[src/rtl/lc_prbs_link_checker_pkg.sv]
// Shared definitions for the PRBS link checker: lane width, checker states
// and the feedback tap lookup used by both generator and checker.
package lc_pkg;

   localparam int LANE_W = 8;

   typedef enum logic [1:0] {
      PRIME,
      SEARCH,
      LOCKED
   } lc_state_t;

   // Second tap M for the supported polynomial orders x^N + x^M + 1.
   function automatic int prbs_tap(input int n);
      int m;
      case (n)
         7:       m = 6;
         15:      m = 14;
         23:      m = 18;
         31:      m = 28;
         default: m = n - 1;
      endcase
      return m;
   endfunction

endpackage

[src/rtl/lc_prbs_link_checker_gen.sv]
// PRBS word generator: Fibonacci LFSR advanced LANES*8 bit steps per enabled cycle,
// bit k of the word being the k-th bit produced.
module lc_prbs_gen
   import lc_pkg::*;
#(
   parameter int LANES  = 1,
   parameter int PRBS_N = 7
) (
   input  logic                      clk,
   input  logic                      rst,
   input  logic                      en,
   output logic [LANES*LANE_W-1:0]   word
);

   localparam int W = LANES * LANE_W;
   localparam int M = prbs_tap(PRBS_N);

   logic [PRBS_N-1:0] lfsr;
   logic [PRBS_N-1:0] lfsr_next;

   always_comb begin
      logic [PRBS_N-1:0] s;
      logic              b;
      s    = lfsr;
      b    = 1'b0;
      word = '0;
      for (int k = 0; k < W; k++) begin
         b       = s[PRBS_N-1] ^ s[M-1];
         s       = {s[PRBS_N-2:0], b};
         word[k] = b;
      end
      lfsr_next = s;
   end

   always_ff @(posedge clk) begin
      if (rst) begin
         lfsr <= '1;
      end else if (en) begin
         lfsr <= lfsr_next;
      end
   end

endmodule

[config.mk]
export PLATFORM = asap7
export DESIGN_NAME = lc_prbs_gen
export DESIGN_NICKNAME = d
export VERILOG_FILES = /design/src/rtl/lc_prbs_link_checker_pkg.sv /design/src/rtl/lc_prbs_link_checker_gen.sv
export SDC_FILE = /design/constraint.sdc
export NUM_CORES = 1
export LEC_CHECK = 0
export BUFFER_PORTS_ARGS = -buffer_cell BUFx2_ASAP7_75t_R
export CAP_MARGIN = 30
export CORE_AREA = 0.5 0.5 4.6 4.8
export CORNER = TC
export CTS_CLUSTER_DIAMETER = 8
export DETAILED_ROUTE_END_ITERATION = 16
export DIE_AREA = 0 0 5.1 5.3
export PLACE_DENSITY_LB_ADDON = 0.1
export SLEW_MARGIN = 20
export SYNTH_ARGS = -nofsm -noshare
export SYNTH_HDL_FRONTEND = slang
export SYNTH_SLANG_ARGS = --single-unit
[constraint.sdc]
# times in ps, capacitances in fF
create_clock -name clk -period 280 [get_ports clk]
set_input_delay 70 -clock clk [delete_from_list [all_inputs] [get_ports clk]]
set_output_delay 70 -clock clk [all_outputs]
set_load 0.5 [all_outputs]
==> results of run 1 <==
final timing paths:
| check | startpoint | end | slack [ps] |
|---|---|---|---|
| max | lfsr[6] | word[6] | 15 |
| min | rst | lfsr[2] | 66 |
| max reg2reg | lfsr[5] | lfsr[1] | 99 |
| min reg2reg | lfsr[3] | lfsr[3] | 76 |
area by class of cell:
| type | count | area (µm²) |
|---|---|---|
| Tap cell | 30 | 0.8748 |
| Fill cell | 91 | 9.010 |
| Clock buffer | 4 | 0.2916 |
| Inverter | 4 | 0.1895 |
| Timing Repair Buffer | 10 | 0.7290 |
| Sequential cell | 7 | 2.041 |
| Multi-Input combinational cell | 30 | 3.266 |
stage by stage:
stage / hold WS [ps] / std cells / area [µm²] / utilization (%)
6_report: 65.58 / 85 / 7.392 / 45.07
5_1_grt: 64.06 / 85 / 7.392 / 45.07
4_1_cts: 64.97 / 85 / 7.392 / 45.07
3_5_place_dp: 76.62 / 81 / 7.100 / 43.29
3_3_place_gp: 76.44 / 81 / 7.100 / 43.29
2_1_floorplan: 72.90 / 43 / 5.672 / -
routing by layer:
metal	vias up	global-route usage, %
M1	156	-
M2	174	10.60
M3	24	8.201
M4	7	3.363
M5	0	2.163
M6	0	0
M7	-	0
cell families (layout without fill, tap and decap cells):
logic type | count (synthesis) | in the layout | share of synthesized area (%)
DFF | 7 | 7 | 35.99
buffers and inverters | 6 | 18 | 6.427
xor gates and xnor gates | 8 | 8 | 22.88
AOI/OAI and AO/OA | 7 | 7 | 11.31
and+or+nand+nor | 15 | 15 | 23.39
layout by cell type (no fill, tap or decap), types with 2 or more instances in the layout:
cell                  netlist  routed
XOR2x2_ASAP7_75t_R          6       6
OR2x2_ASAP7_75t_R           6       6
OR3x1_ASAP7_75t_R           2       2
DFFHQNx1_ASAP7_75t_R        7       7
INVx1_ASAP7_75t_R           3       3
BUFx2_ASAP7_75t_R           0      14
AO21x1_ASAP7_75t_R          6       6
NAND2x1_ASAP7_75t_R         6       6
power breakdown:
part / switching [mW] / total (mW) / internal (mW)
combinational: 0.0108 / 0.0326 / 0.0218
sequential: 0.00447 / 0.0391 / 0.0346
clock: 0.0110 / 0.0253 / 0.0144
total: 0.0262 / 0.0970 / 0.0708
==> results.yml, run 1 <==
run_status:
  outcome: "finished, final reports clean"
yosys:
  synthDominantCellAreaShare_pct: 35.99
  synth_fp_nets: 46
  synth_cell_type_count: 13
  postSynthRegisterBits: 7
  most_instantiated_flip_flop_cell_in_the_synthesis_netlist: "DFFHQNx1_ASAP7_75t_R"
  yosys.cell_count.top_type: "DFFHQNx1_ASAP7_75t_R"
  cell_type_contributing_the_most_total_cell_area_after_synthesis: "DFFHQNx1_ASAP7_75t_R"
  synthArstFlopShare_pct: 0
  synth_top_cells_by_count: "DFFHQNx1_ASAP7_75t_R, AO21x1_ASAP7_75t_R, NAND2x1_ASAP7_75t_R, OR2x2_ASAP7_75t_R, XOR2x2_ASAP7_75t_R"
  postSynthCellCount: 43
  synth_area_um2: 5.672
  synthesis.yosys.warnings: 1
  synth_area_per_cell_um2: 0.1319
  synth_seq_area_share_pct: 35.99
  yosys-top-cells-area: "DFFHQNx1_ASAP7_75t_R, XOR2x2_ASAP7_75t_R, AO21x1_ASAP7_75t_R"
route:
  routed-via-count: 361
  wl_per_cell_um: 0.9882
  totalWireLength_um: 84
  m3_length_um: 38
  m2Wirelength_um: 33
  drt_iter0_drc: 2
  avgViaCountPerCell: 4.247
  drt.antenna.violating_nets: 0
  m4WireLength_um: 7
  drt_pass1_iterations: 2
  highest_signal_layer_in_the_routed_design: "M5"
  post-route-drc-count: 0
layout:
  largest_register_ff_count: 7
  final_layout_size_suffix_gt1_share_pct: 52.73
  finish.net_count: 59
  top_register: "lfsr"
  reg.largest.list: "lfsr x7"
  area.growth.synth_to_final_pct: 30.33
  insertedDiodeCount: 0
global_routing:
  total_congestion_overflow_after_global_routing: 0
  grtUsageTotal_pct: 4.855
  maximum_number_of_pins_on_one_net_before_global_route_repair: 15
  first_global_vias: 374
  global_route_wire_length_before_repair_um: 149
clock_network:
  count_of_buffers_added_by_post_cts_timing_repair_for_setup: 0
  cts_hold_buf: 0
  cts.root.buffer_cell: "BUFx2_ASAP7_75t_R"
  worst_skew_pair.late_latency_ps: 37
  clock_edge_transition_at_the_registers_on_the_reported_setup_and_hold_paths_ps: 15
  tritoncts: "done"
  clock_sinks: 7
  clk_path_buf_depth: 2
  cts_resized: 0
  htreeDepth: 1
  cts_buffers: 3
power:
  power_per_cell_area_nw_per_um2: 13120
  post-layout-total-power_mw: 0.09697
  peak_supply_drop_mv: 2.330
  leakagePower_nw: 5.472
die:
  die_y_um: 5.300
  placement_rows: 15
  floorplan.die_area_um2: 27.03
  floorplan.initialDensity_pct: 34.58
  die_w_um: 5.100
  boundaryPins: 11
  core-area_um2: 16.40
run:
  cap_violations: 0
timing:
  fmax_mhz: 3770
  finalSetupViolations: 0
  final_report_hold_violation_count: 0
  period_share_pct: 94.74
  max_slew_margin_pct: 82.49
  worst_slack_ps: 14.73
  min_period_ps: 265.3
  rsz0062_at_grt: "false"
  tns_ps: 0
  worstMarginPinSlew_ps: 56.04
  timing.final.max_slew_violations: 0
  final.setup_skew_ps: 1.866
setup_path:
  critical_path_arrival_ps: 195
  critPathLaunchType: "register"
  ff_to_ff_path_depth: 3
  kind_of_critical_path: "register to primary output"
  crit_buf_inv: 1
  critical_path.cell_chain: "XNOR2x1 -> XNOR2x2 -> BUFx2"
  path_depth: 3
  crit_path_leading_delay_family: "XOR/XNOR gates"
  critical_path.endpoint_type: "primary output"
  cpPeakStageDelay_ps: 67
  worst-path-max-fanout: 3
  critPathSlowestCell: "DFFHQNx1_ASAP7_75t_R"
  worst_ep_required_time_ps: 210
worst_hold_path:
  worst_hold_path_type: "input port to register"
  min_path_cells: 2
placed_design:
  detailed_place_hpwl_um: 64
  portBuffers: 10
  gp_congestion: 0.4932
  place_worst_setup_slack_ps: 56.05
(Power assumes the default switching activity.)
==> inputs of run 2 (changes only) <==
Settings changed: CAP_MARGIN 30 to default, MAX_ROUTING_LAYER from default to M5, TNS_END_PERCENT from default to 100.
==> results.yml, run 2 (same netlist as run 1, synthesis figures left out) <==
setup_path:
  critical_path.cell_chain: "XNOR2x1 -> XNOR2x2 -> BUFx2"
  critical_path.endpoint_type: "primary output"
  critical_path_arrival_ps: 195
  cpPeakStageDelay_ps: 67
  critPathLaunchType: "register"
  crit_path_leading_delay_family: "XOR/XNOR gates"
  worst-path-max-fanout: 3
  worst_ep_required_time_ps: 210
  critPathSlowestCell: "DFFHQNx1_ASAP7_75t_R"
  kind_of_critical_path: "register to primary output"
  crit_buf_inv: 1
layout:
  mostFrequentLayoutCells: "BUFx2_ASAP7_75t_R, DFFHQNx1_ASAP7_75t_R"
  multi_input_comb_area_um2: 3.266
  insertedDiodeCount: 0
  top_register: "lfsr"
  largest_register_ff_count: 7
  layout_commonest_cell: "BUFx2_ASAP7_75t_R"
  finalNonFillerCells: 85
  layout.filler_cells: 91
  reg.largest.list: "lfsr x7"
  finish.net_count: 59
  area.growth.synth_to_final_pct: 30.33
  final_layout_size_suffix_gt1_share_pct: 52.73
  seq_area_um2: 2.041
clock_network:
  cts_hold_buf: 0
  count_of_buffers_added_by_post_cts_timing_repair_for_setup: 0
  cts_buffers: 3
  htreeDepth: 1
  clock_sinks: 7
  tritoncts: "done"
  clock_edge_transition_at_the_registers_on_the_reported_setup_and_hold_paths_ps: 15
  cts.root.buffer_cell: "BUFx2_ASAP7_75t_R"
  cts_resized: 0
  worst_skew_pair.late_latency_ps: 37
  clk_path_buf_depth: 2
timing:
  final_report_hold_violation_count: 0
  final.setup_skew_ps: 1.866
  period_share_pct: 94.73
  worstMarginPinSlew_ps: 55.87
  fmax_mhz: 3770
  max_slew_margin_pct: 82.54
  timing.final.max_slew_violations: 0
  tns_ps: 0
  finalSetupViolations: 0
  min_period_ps: 265.2
  rsz0062_at_grt: "false"
die:
  placement_rows: 15
  floorplan.initialDensity_pct: 34.58
  die_y_um: 5.300
  die_w_um: 5.100
  floorplan.die_area_um2: 27.03
  core-area_um2: 16.40
  boundaryPins: 11
route:
  post-route-drc-count: 0
  routed-via-count: 370
  drt_iter0_drc: 2
  totalWireLength_um: 84
  wl_per_cell_um: 0.9882
  m4WireLength_um: 7
  avgViaCountPerCell: 4.353
  m2Wirelength_um: 32
  drt.antenna.violating_nets: 0
  m3_length_um: 40
  drt_pass1_iterations: 2
global_routing:
  grtUsageTotal_pct: 6.317
  total_congestion_overflow_after_global_routing: 0
  first_global_vias: 372
  global_route_wire_length_before_repair_um: 149
  maximum_number_of_pins_on_one_net_before_global_route_repair: 15
power:
  peak_supply_drop_mv: 2.330
  power_per_cell_area_nw_per_um2: 13120
  leakagePower_nw: 5.472
worst_hold_path:
  worst_hold_path_type: "input port to register"
placed_design:
  portBuffers: 10
  detailed_place_hpwl_um: 64
  dp.cells: 81
  gp_congestion: 0.4911
run_status:
  outcome: "finished, final reports clean"
run:
  cap_violations: 0
run 2: cell counts in the layout (fill, tap and decap cells not counted):
No cell type changed its count.
run 2: final cells by class:
class | instances | area share [%]
clock buffers | 4 | 3.945
inverters | 4 | 2.564
multi-input cells | 30 | 44.18
flip-flops and latches | 7 | 27.61
well taps | 30 | 11.83
repair buffers | 10 | 9.862
run 2: where the power goes:
| group | total, mW | leakage, nW | switching (mW) | internal [mW] |
|---|---|---|---|---|
| clock | 0.0253 | 0.273 | 0.0110 | 0.0144 |
| sequential | 0.0390 | 1.55 | 0.00446 | 0.0346 |
| combinational | 0.0326 | 3.65 | 0.0107 | 0.0218 |
| total | 0.0969 | 5.47 | 0.0262 | 0.0708 |
run 2: final timing paths:
path,startpoint,to,slack [ps],cells after the start
setup / recovery,lfsr[6],word[6],15,3
hold / removal,rst,lfsr[2],66,2
setup reg to reg,lfsr[5],lfsr[1],99,3
hold reg to reg,lfsr[3],lfsr[3],76,2
run 2: through the flow:
| stage | utilization [%] | worst slack [ps] | total power [mW] | instance area [µm²] | hold WS [ps] |
|---|---|---|---|---|---|
| finish | 45.07 | 14.77 | 0.09695 | 7.392 | 65.54 |
| global route | 45.07 | 7.278 | 0.1015 | 7.392 | 64.06 |
| CTS | 45.07 | 12.95 | 0.09827 | 7.392 | 64.97 |
| detailed placement | 43.29 | 56.03 | 0.07286 | 7.100 | 76.63 |
| global placement | 43.29 | 58.85 | 0.07268 | 7.100 | 76.44 |
| floorplan | - | 79.08 | 0.06274 | 5.672 | 72.90 |
run 2: metal layers:
| layer | vias up | GRT usage, % | share of wire, % |
|---|---|---|---|
| M7 | - | - | 0 |
| M2 | 183 | 10.44 | 38 |
| M1 | 156 | - | - |
| M4 | 7 | 3.540 | 8.3 |
| M3 | 24 | 8.323 | 48 |
| M5 | 0 | 1.997 | 3.6 |
| M6 | 0 | - | 0 |
